$ cat config.mk
export PLATFORM = ihp-sg13g2
export DESIGN_NAME = hazard_scoreboard
export DESIGN_NICKNAME = d
export VERILOG_FILES = /design/src/rtl/hazard_scoreboard.sv
export SDC_FILE = /design/constraint.sdc
export NUM_CORES = 1
export LEC_CHECK = 0
export BUFFER_PORTS_ARGS = -buffer_cell sg13g2_buf_2
export CORE_MARGIN = 25
export CORE_UTILIZATION = 40
export DETAILED_ROUTE_END_ITERATION = 8
export SKIP_CTS_REPAIR_TIMING = 1
export SYNTH_ARGS = -nofsm -noshare
export SYNTH_HDL_FRONTEND = slang
export SYNTH_SLANG_ARGS = --single-unit
$ cat constraint.sdc
create_clock -name clk -period 1.65 [get_ports clk]
set_clock_uncertainty 0.2 [all_clocks]
set_input_delay 0.0825 -clock clk [delete_from_list [all_inputs] [get_ports clk]]
set_output_delay 0.0825 -clock clk [all_outputs]
set_load 0.05 [all_outputs]
$ cat src/rtl/hazard_scoreboard.sv
// ============================================================================
// Module      : hazard_scoreboard
// Description : RAW hazard detector tracking in-flight destinations after ID,
//               with forwarding/no-forwarding modes, freeze, flush and stall count.
// Revision    : 1.0 - initial release
// ============================================================================
`default_nettype none

module hazard_scoreboard #(
  parameter int REG_W    = 4,
  parameter int DEPTH    = 3,
  parameter int LU_DEPTH = 1,
  parameter int CNT_W    = 16
) (
  input  logic             clk,
  input  logic             rst,
  input  logic             forwarding,
  input  logic [REG_W-1:0] src1,
  input  logic [REG_W-1:0] src2,
  input  logic             two_src,
  input  logic             id_wb_enable,
  input  logic [REG_W-1:0] id_dest,
  input  logic             id_is_load,
  input  logic             mem_ready,
  input  logic             flush,
  output logic             hazard,
  output logic [CNT_W-1:0] stall_count
);

  // Entries below LU_DEPTH are the ones a load result cannot yet be forwarded from.
  localparam logic [DEPTH-1:0] c_lu_mask = DEPTH'((1 << LU_DEPTH) - 1);

  logic [DEPTH-1:0]            r_valid;
  logic [DEPTH-1:0]            r_is_load;
  logic [DEPTH-1:0][REG_W-1:0] r_dest;
  logic [CNT_W-1:0]            r_stall_count;

  logic [DEPTH-1:0] w_match;
  logic             w_hazard;
  logic             w_issue;

  for (genvar i = 0; i < DEPTH; i++) begin : g_match
    assign w_match[i] = r_valid[i] &&
                        ((r_dest[i] == src1) || (two_src && (r_dest[i] == src2)));
  end

  always_comb begin
    w_hazard = 1'b0;
    if (!flush) begin
      w_hazard = forwarding ? |(w_match & r_is_load & c_lu_mask) : |w_match;
    end
  end

  assign w_issue = id_wb_enable && !w_hazard && !flush;

  always_ff @(posedge clk or posedge rst) begin
    if (rst) begin
      r_valid       <= '0;
      r_is_load     <= '0;
      r_dest        <= '0;
      r_stall_count <= '0;
    end else if (mem_ready) begin
      r_valid   <= {r_valid[DEPTH-2:0], w_issue};
      r_is_load <= {r_is_load[DEPTH-2:0], id_is_load && w_issue};
      r_dest    <= {r_dest[DEPTH-2:0], id_dest};
      if (w_hazard && (r_stall_count != {CNT_W{1'b1}})) begin
        r_stall_count <= r_stall_count + CNT_W'(1);
      end
    end
  end

  assign hazard      = w_hazard;
  assign stall_count = r_stall_count;

endmodule

`default_nettype wire

==> results.md, run 1 <==
- The clock network latency to the later pin of the worst-skew pair is 0.22 ns.
- The highest achievable clock rate is between 0.6 and 0.7 GHz.
- The number of global-route vias before repair is about 1,600.
- The starting density of the core is about two fifths.
- Total power for the finished layout comes to 1.93 mW.
- The final estimated routing congestion in global placement is 0.500.
- Setup repair after global routing could not meet its margin everywhere.
- For the worst flop-to-flop path, the logic depth is 7.
- The number of I/O pins is 37.
- The die outline height is ~140 um.
- In this run the cell area of the synthesized design comes to around 3500 um2.
- Leaving out fill and tap cells, the most frequent cell in the layout is buf_2.
- The minimum period implied by the final worst setup slack is between 1.5 and 2 ns.
- The worst hold path belongs to the class in -> async.
- After clock tree synthesis, the clock-pin slew on the worst setup and hold paths is about 0.040 ns.
- The share of the Yosys chip area taken by registers is 45.3%.
- The area enclosed by the die boundary is between 20,000 and 25,000 um2.
- After synthesis, the netlist uses 29 different library cells.
- The most used flip-flop cell after synthesis is dfrbpq_1.
- For this run, design rule violations remaining after detail routing come to 0.
- The width of the chip is ~140 um.
- The number of warnings issued by yosys is 1.
- The critical path arrival is ~1.3 ns.
- The area growth from synthesis to layout is 22.7%.
- The number of antenna diodes in the final layout is 0.
- For this run, global-route usage on Metal2 was measured as 11.9%.
- The total instance count after detailed placement is about 230.
- The number of max-fanout violations in the final report was 0.
- The worst register-to-register path ends at stall_count[13]$_DFFE_PP0P_.
- The HPWL after detailed placement is between 5000 and 6000 um.
- The first-iteration detailed-routing DRC count is 56.
- The net count after synthesis is a little over 200.
- The startpoint identified for the worst register-to-register timing path is stall_count[1]$_DFFE_PP0P_.
- The worst-case vdd ir drop is 0.00320 V.
- The headroom to the max-slew limit is around nine tenths.
- The setup path with the least slack is of type reg -> out.
- Buffers placed on the I/O ports in this run total 36.
- The number of flip-flops and latches in the synthesized netlist is 32.
- After the flow finishes, the layout carries non-filler instances totaling between 200 and 300.
- In the global route stage, Metal3 resource usage came out at about 7.2%.
- The number of violations of the max-capacitance limit is 0.
- The total overflow reported by the global router is 0.
- The run finished with clean final reports.
- CTS saw 32 sinks.
- In the layout the commonest cells are 40 x buf_2, 25 x buf_1, 25 x dfrbpq_1, 21 x xor2_1, 15 x mux2_1.
- The kind of capture point of the worst setup path is an output port.
- The number of hold violations in the final report is 0.
- The number of endpoints failing setup at the final stage is 0.
- The Metal4 global-route usage is 0%.
- The number of well taps is 0.
- The worst register-to-register path has a setup slack of approximately 0.090 ns.
- Summed over all layers, the routed wires come to 6540 um.
- The net total in the final layout is ~280.
- The biggest fanout along the worst timing path is 3.
- After floorplanning, the core was sized to cover 8360 um2.
- Global routing used under 10% of the available tracks across all layers.
- Detailed routing inserted a total of about 1,500 vias.
- The average routed wire per standard cell is roughly 25 um.
- Data on the critical path is required at its endpoint by ~1.4 ns.
- The part of the cycle the worst path needs is around 96%.
- The post-route antenna net violation count is 0.
- Counting every instance in the synthesized netlist gives about 190.
- At the pin with the least slew margin, the transition time is ~0.24 ns.
- After synthesis, the mean cell area works out to around 19 um2.
- TritonCTS built the clock tree.
- Clock tree synthesis selected as its root buffer the cell buf_4.
- In the routed layout, each cell is associated on average with a via count of 5.79.
- STA classifies the critical path startpoint as a flop.
- The maximum clock insertion buffer count is 2.
- The number of clock buffers added by TritonCTS is 9.
- The fraction of layout instances using a drive strength above 1 is 25.9%.
- The initial antenna violation count is 0.
- The leakage component of the power is approximately 280 nW.
- The row count is 24.
- The detailed-router iteration count before antenna repair is 4.
- The number of H-tree levels is 3.
- The first global-routing pass estimated approximately 10,000 um of wire.
- The layer carrying the most global-route usage is Metal2.
- The max-slew violation count is 0.
- Entering global routing, the biggest net connects 9 pins.
- The total power per unit cell area is about 460 nW/um2.
[per-layer routing]
layer / routed length (um) / vias up
Metal1: - / 834
Metal3: 2840 / 9
Metal2: 3670 / 681
Metal5: 0 / -
Metal4: 34 / 0
[kinds of logic after synthesis]
| group | Yosys count | share of synthesized area (%) |
|---|---|---|
| and+or+nand+nor | 63 | 18.6 |
| xor gates and xnor gates | 35 | 14.7 |
| DFF | 32 | 45.3 |
| AOI/OAI and AO/OA | 27 | 9.07 |
| muxes | 15 | 7.87 |
| buffers and inverters | 14 | 4.46 |
[critical path, cell delays in order (launching register included)]
cell	delay, ns
dfrbpq_2	0.20
xnor2_1	0.11
and3_1	0.15
a22oi_1	0.09
buf_2	0.11
a21oi_1	0.07
or2_1	0.11
nor2b_2	0.13
buf_8	0.10
[layout make-up]
cell class / count / area (um2)
fillers: 501 / 4120
multi-input cells: 140 / 1760
flip-flops and latches: 32 / 1580
repair buffers: 70 / 688
clock buffers: 15 / 174
inverters: 6 / 38.1
[stage by stage]
stage               setup TNS, ns  hold slack, ns  utilization (%)  setup slack, ns  cell area (um2)
global placement                0          0.0617             45.4            0.125             3800
floorplan                       0         -0.0124                -          0.00124             3460
CTS                       -0.0791          -0.167             47.5          -0.0791             3970
detailed placement              0          0.0662             45.4           0.0684             3800
global route              -0.0546         0.00933             50.8          -0.0546             4240
finish                          0        0.000435             50.8           0.0740             4240
[cell usage after synthesis, types with 5 or more instances]
library cell / instances / area, um2
dfrbpq_1: 32 / 1570
xor2_1: 21 / 305
mux2_1: 15 / 272
xnor2_1: 14 / 203
nand2_1: 8 / 58.1
nand3_1: 8 / 72.6
a21o_1: 7 / 88.9
a21oi_1: 7 / 63.5
and2_1: 7 / 63.5
and4_1: 7 / 102
nand4_1: 7 / 76.2
nor2b_1: 7 / 63.5
a221oi_1: 6 / 87.1
inv_1: 5 / 27.2
nand2b_1: 5 / 45.4
nor3_1: 5 / 45.4
[worst max-delay path by stage]
| stage | start | to | depth (start not counted) |
|---|---|---|---|
| floorplan | stall_count[3]$_DFFE_PP0P_ | stall_count[14]$_DFFE_PP0P_ | 8 |
| global placement | stall_count[1]$_DFFE_PP0P_ | stall_count[13]$_DFFE_PP0P_ | 7 |
| detailed placement | r_dest[3]$_DFFE_PP0P_ | stall_count[6]$_DFFE_PP0P_ | 7 |
| CTS | r_dest[5]$_DFFE_PP0P_ | hazard | 8 |
| global route | r_dest[10]$_DFFE_PP0P_ | hazard | 8 |
| finish | r_dest[8]$_DFFE_PP0P_ | hazard | 8 |
[report_power, final]
part | internal, mW | switching (mW)
Combinational | 0.148 | 0.153
Clock | 0.240 | 0.191
Sequential | 1.15 | 0.0561
[state kept, by name, indices dropped and copies added, names as in the netlist]
name,count
stall_count,16
r_dest,12
r_valid,3
r_is_load,1
Power figures use the tool's default switching activity.
==> run 2: changes to the inputs <==
CORE_ASPECT_RATIO = 1.25   (was not set)
==> results.md, run 2 (synthesis gave the netlist of run 1 again) <==
- The max-slew violation count is 0 (unchanged).
- The wire length on Metal3 was 2530 um (-11%).
- The number of violations of the max-capacitance limit came to 0 (unchanged).
- The number of max-fanout violations in the final report is 0 (unchanged).
- The highest achievable clock rate is 0.626 GHz (-1.4%).
- The number of global-route vias before repair is 1,500 (-6.0%).
- The part of the cycle the worst path needs is 96.9% (+1.4 points).
- The number of fillers in the final layout came to 515 (+2.8%).
- The total instance count after detailed placement is 229 (-0.87%).
- The flow ran to the end, and the final reports show no timing, DRC or antenna violations.
- The worst hold-check slack was 0.0166 ns (+0.0162 ns).
- The clock network latency to the later pin of the worst-skew pair is 0.22 ns (about the same).
- The maximum clock insertion buffer count is 2 (unchanged).
- The headroom to the max-slew limit was 90.1% (-0.39 points).
- The placeable core region came to 8430 um2 (+0.78%).
- The Metal4 global-route usage is 0% (unchanged).
- The total power per unit cell area is 459 nW/um2 (+0.67%).
- The antenna diode instance count is 0 (unchanged).
- The layer carrying the most global-route usage is Metal2.
- The Metal3 demand-to-capacity share in global routing was 6.32% (-0.84 points).
- The type of element launching the critical path is a flop.
- The number of flip-flops under the largest register name was 16 (unchanged).
- The post-layout worst setup margin was 0.0515 ns (-0.0225 ns).
- The area after detailed placement is 3790 um2 (-0.24%).
- The die outline height came to 154 um (+7.7%).
- The tightest min-delay check is of the in -> async type.
- The library cell used most frequently in the layout, excluding fill and tap cells, is buf_2.
- The switching part of the total power came to 20.7% (+0.028 points).
- The biggest fanout along the worst timing path is 5 (+2).
- The critical path arrival came to 1.32 ns (+0.03 ns).
- The minimum period implied by the final worst setup slack was 1.60 ns (+0.0225 ns).
- The worst-case vdd ir drop is 0.00736 V (+130%).
- The cell sitting at the root of the clock tree is a buf_4.
- The net total in the final layout came to 275 (-1.4%).
- The initial antenna violation count is 0 (unchanged).
- The share of power burned in the clock network came to 22.2% (about the same).
- The sequential cell area is 1590 um2 (+0.34%).
- The kind of capture point of the worst setup path is an output port.
- The detailed-router iteration count before antenna repair is 4 (unchanged).
- The detailed-route via count came to 1,506 (-1.2%).
- The number of endpoints failing setup at the final stage came to 0 (unchanged).
- The final standard cell area without fillers is 4200 um2 (-1.1%).
- The number of well taps was 0 (unchanged).
- The sum of Metal4 wire segment lengths after detailed routing is 145 um (+330%).
- The final HPWL from detailed placement is 5160 um (+0.78%).
- The worst setup path is of the reg -> out kind.
- The width of the chip is 133 um (-6.9%).
- The TritonCTS buffer count came to 9 (unchanged).
- From synthesis to final layout, the design area changed by 21.3%.
- The combinational cell fraction of total power was 14.8% (-0.8 points).
- The slew at the pin closest to its max-slew limit is 0.249 ns (+0.00988 ns).
- The wire length of the first global-routing pass is 9860 um (-3.1%).
- The final estimated routing congestion in global placement is 0.490 (-1.9%).
- The leakage component of the power was 282 nW (+1.3%).
- The final standard cell count with taps included and fillers excluded is 259 (-1.5%).
- The total overflow reported by the global router is 0 (unchanged).
- The switching power total is 0.398 mW (-0.27%).
- The number of I/O port buffers is 36 (unchanged).
- The number of clock sinks seen by CTS came to 32 (unchanged).
- The total global-route track usage is 4.48% (-0.15 points).
- The routed length on Metal2 came to 3930 um (+7.0%).
- The number of hold violations in the final report came to 0 (unchanged).
- The vias per cell is 5.81 (+0.35%).
- TritonCTS built the clock tree.
- The clock slew at the register clock pins of the worst setup and hold paths is 0.04 ns (about the same).
- The sequential power share is 63.0% (+0.8 points).
- In the layout the commonest cells are 38 x buf_2, 25 x buf_1, 22 x dfrbpq_1, 21 x xor2_1, 15 x mux2_1.
- The cell internal power dissipation is 1.53 mW (-0.44%).
- The global-route Metal2 utilization is 12.3% (+0.36 points).
- The starting density of the core is 41.1% (-0.32 points).
- The total length of routed wires is 6610 um (+0.96%).
- The area enclosed by the die boundary is 20,500 um2 (+0.28%).
- The share of the core filled with cells in the final layout came to 49.8% (-0.93 points).
- The post-route antenna net violation count is 0 (unchanged).
- The row count is 27 (+13%).
- The first-iteration detailed-routing DRC count is 102 (+82%).
- The post-placement setup slack is 0.0646 ns (-0.00383 ns).
- The worst path required time is 1.37 ns (about the same).
- The area of combinational cells with multiple inputs is 1770 um2 (+0.10%).
- The pin count of the biggest net entering global routing is 9 (unchanged).
- The fraction of layout instances using a drive strength above 1 is 26.6% (+0.79 points).
- Setup repair after global routing could not meet its margin everywhere.
- The number of H-tree levels is 3 (unchanged).
- The average routed wire per standard cell is 25.5 um (+2.5%).
- The number of I/O pins is 37 (unchanged).
- The residual DRC count came to 0 (unchanged).
==> run 2: area by class of cell <==
cell class | count | area share [%]
multi-input combinational | 140 | 42.0
sequential | 32 | 37.8
timing repair buffer | 66 | 15.1
clock buffer | 15 | 4.15
inverter | 6 | 0.908
==> run 2: power by group through the flow <==
stage	registers (mW)	logic (mW)	clock network [mW]
after floorplan	1.25	0.142	0
after global placement	1.22	0.261	0
after detailed placement	1.22	0.261	0
after CTS	1.21	0.263	0.440
after global routing	1.22	0.309	0.480
final	1.21	0.285	0.427
==> run 2: path summary, 6_finish.rpt <==
check / start / to / slack [ns] / cells past startpoint
worst max-delay path: r_dest[5]$_DFFE_PP0P_ / hazard / 0.05 / 8
worst min-delay path: rst / stall_count[6]$_DFFE_PP0P_ / 0.02 / 2
worst max register to register: stall_count[0]$_DFFE_PP0P_ / stall_count[8]$_DFFE_PP0P_ / 0.12 / 7
worst min register to register: stall_count[2]$_DFFE_PP0P_ / stall_count[2]$_DFFE_PP0P_ / 0.09 / 1
max in group asynchronous: rst / r_dest[8]$_DFFE_PP0P_ / 0.92 / 3
min in group clk: flush / r_valid[0]$_DFFE_PP0P_ / 0.03 / 5
==> run 2: stage by stage <==
step,setup TNS (ns),power [mW]
2_1_floorplan,0,1.39
3_3_place_gp,0,1.48
3_5_place_dp,0,1.48
4_1_cts,-0.0909,1.91
5_1_grt,-0.0549,2.01
6_report,0,1.93
==> run 2: layer usage <==
metal	vias up	part of all wire, %
Metal1	827	-
Metal2	658	60
Metal3	21	38
Metal4	0	2.2
Metal5	-	0
==> run 2: worst max-delay path, cell delays in order, from the launching register on <==
cell	delay, ns
dfrbpq_2	0.20
nor2b_1	0.09
nor4_2	0.15
a22oi_1	0.12
buf_2	0.12
a21oi_1	0.08
or2_1	0.10
nor2b_2	0.13
buf_8	0.11
==> run 3: changes to the inputs <==
RECOVER_POWER = 50   (was not set)
SLEW_MARGIN = 20   (was not set)
==> results.md, run 3 (synthesis gave the netlist of run 1 again) <==
- The internal reg-to-reg setup slack is 0.12 ns (about the same).
- The antenna diode instance count was 0 (unchanged).
- The average routed wire per standard cell is 25.5 um (+0.12%).
- The most common library cell in the layout ignoring fill and taps is buf_1.
- The Metal4 global-route usage came to 0% (unchanged).
- The net total in the final layout came to 275 (unchanged).
- The area after detailed placement is 3790 um2 (unchanged).
- By startpoint and endpoint, the worst setup path is classified as reg -> out.
- The number of max-fanout violations in the final report is 0 (unchanged).
- The detailed-router iteration count before antenna repair is 4 (unchanged).
- STA classifies the critical path startpoint as a flop.
- The worst hold-check slack was 0.0148 ns (-0.00188 ns).
- The number of hold violations in the final report is 0 (unchanged).
- The width of the chip is 133 um (unchanged).
- The row count was 27 (unchanged).
- The layer carrying the most global-route usage is Metal2.
- The first-iteration detailed-routing DRC count is 77 (-25%).
- The slew at the pin closest to its max-slew limit is 0.249 ns (-0.00000453 ns).
- The critical path's largest stage delay is 0.20 ns (about the same).
- The biggest fanout along the worst timing path is 5 (unchanged).
- The endpoint of the worst register-to-register path is stall_count[8]$_DFFE_PP0P_.
- The TritonCTS buffer count is 9 (unchanged).
- The post-layout worst setup margin is 0.0514 ns (-0.000114 ns).
- Walking the worst path, the cells encountered are nor2b_1 > nor4_2 > a22oi_1 > buf_2 > a21oi_1 > or2_1 > nor2b_2 > buf_8.
- The fraction of layout instances using a drive strength above 1 is 23.6% (-3.1 points).
- The total power per unit cell area is 460 nW/um2 (+0.15%).
- The post-placement setup slack was 0.0646 ns (unchanged).
- The final HPWL from detailed placement is 5160 um (unchanged).
- The run finished with clean final reports.
- The number of flip-flops under the largest register name is 16 (unchanged).
- The cell at the root of the clock tree is buf_4.
- The clock slew at the register clock pins of the worst setup and hold paths is 0.04 ns (about the same).
- The final estimated routing congestion in global placement came to 0.490 (unchanged).
- The placeable core region was 8430 um2 (unchanged).
- The post-route antenna net violation count is 0 (unchanged).
- The number of global-route vias before repair is 1,500 (unchanged).
- STA classifies the critical path endpoint as an output port.
- The die outline height is 154 um (unchanged).
- Compared with the post-synthesis result, the final layout area differs by 20.9%.
- The tightest min-delay check is of the in -> async type.
- The area enclosed by the die boundary was 20,500 um2 (unchanged).
- The sum of internal, switching and leakage power is 1.92 mW (-0.19%).
- The max-slew violation count is 0 (unchanged).
- The number of clock sinks seen by CTS is 32 (unchanged).
- The number of I/O port buffers is 36 (unchanged).
- The cell count of the worst reg-to-reg path is 7 (unchanged).
- The slowest cell on the critical path is dfrbpq_2.
- The maximum clock insertion buffer count is 2 (unchanged).
- The number of well taps is 0 (unchanged).
- The worst path required time is 1.37 ns (about the same).
- The number of endpoints failing setup at the final stage was 0 (unchanged).
- The total overflow reported by the global router was 0 (unchanged).
- The clock network latency to the later pin of the worst-skew pair is 0.22 ns (about the same).
- The number of H-tree levels is 3 (unchanged).
- The critical path arrival is 1.32 ns (about the same).
- The vias per cell came to 5.83 (+0.33%).
- The number of violations of the max-capacitance limit is 0 (unchanged).
- The part of the cycle the worst path needs was 96.9% (about the same).
- The wire length of the first global-routing pass came to 9860 um (unchanged).
- The highest achievable clock rate is 0.626 GHz (about the same).
- The initial antenna violation count is 0 (unchanged).
- In the layout the commonest cells are 33 x buf_1, 30 x buf_2, 22 x dfrbpq_1, 21 x xor2_1, 15 x mux2_1.
- The pin count of the biggest net entering global routing is 9 (unchanged).
- The Metal3 demand-to-capacity share in global routing is 6.32% (unchanged).
- The starting density of the core is 41.1% (unchanged).
- The residual DRC count was 0 (unchanged).
- The headroom to the max-slew limit was 90.1% (about the same).
- The leakage component of the power is 282 nW (about the same).
- The final standard cell area without fillers was 4180 um2 (-0.35%).
- The total global-route track usage is 4.48% (unchanged).
- The total length of routed wires is 6610 um (+0.12%).
- The global-route Metal2 utilization is 12.3% (unchanged).
- The worst-case vdd ir drop is 0.00737 V (about the same).
- In this run the critical register-to-register path is launched from stall_count[0]$_DFFE_PP0P_.
- TritonCTS built the clock tree.
- The detailed-route via count is 1,511 (+0.33%).
- The number of I/O pins came to 37 (unchanged).
- The minimum period implied by the final worst setup slack was 1.60 ns (+0.000114 ns).
- Setup repair after global routing could not meet its margin everywhere.
run 3: cell types whose count changed in the layout (fill, tap and decap cells not counted):
| cell | before | now |
|---|---|---|
| buf_1 | 25 | 33 |
| buf_2 | 38 | 30 |
run 3: where the power goes:
group	internal, mW	switching, mW
logic	0.136	0.146
clock network	0.240	0.188
registers	1.15	0.0650
total	1.52	0.398
run 3: how the worst max path moves through the flow:
stage | from | end | cells past startpoint
finish | r_dest[5]$_DFFE_PP0P_ | hazard | 8
floorplan | stall_count[3]$_DFFE_PP0P_ | stall_count[14]$_DFFE_PP0P_ | 8
global placement | stall_count[3]$_DFFE_PP0P_ | stall_count[8]$_DFFE_PP0P_ | 7
CTS | r_dest[1]$_DFFE_PP0P_ | hazard | 7
global route | r_dest[5]$_DFFE_PP0P_ | hazard | 8
detailed placement | stall_count[3]$_DFFE_PP0P_ | stall_count[8]$_DFFE_PP0P_ | 7
run 3: worst max-delay path, delay by kind of cell (launching register included):
kind / cells / cell delay [ns]
flops: 1 / 0.20
buf+inv: 2 / 0.23
compound gates: 2 / 0.20
simple gates: 4 / 0.47
run 3: final cells by class:
type	count	area (um2)
fillers	515	4240
inverters	6	38.1
clock buffers	15	174
flip-flops and latches	32	1590
multi-input cells	140	1770
repair buffers	66	621
run 3: stage by stage:
stage          std cells  TNS [ns]  utilization (%)
2_1_floorplan        186         0                -
3_3_place_gp         229         0             45.0
3_5_place_dp         229         0             45.0
4_1_cts              244   -0.0909             47.1
5_1_grt              259   -0.0549             49.7
6_report             259         0             49.7
run 3: per-layer routing:
layer	up-vias	routed length, um
Metal4	0	145
Metal5	-	0
Metal3	22	2520
Metal2	660	3950
Metal1	829	-
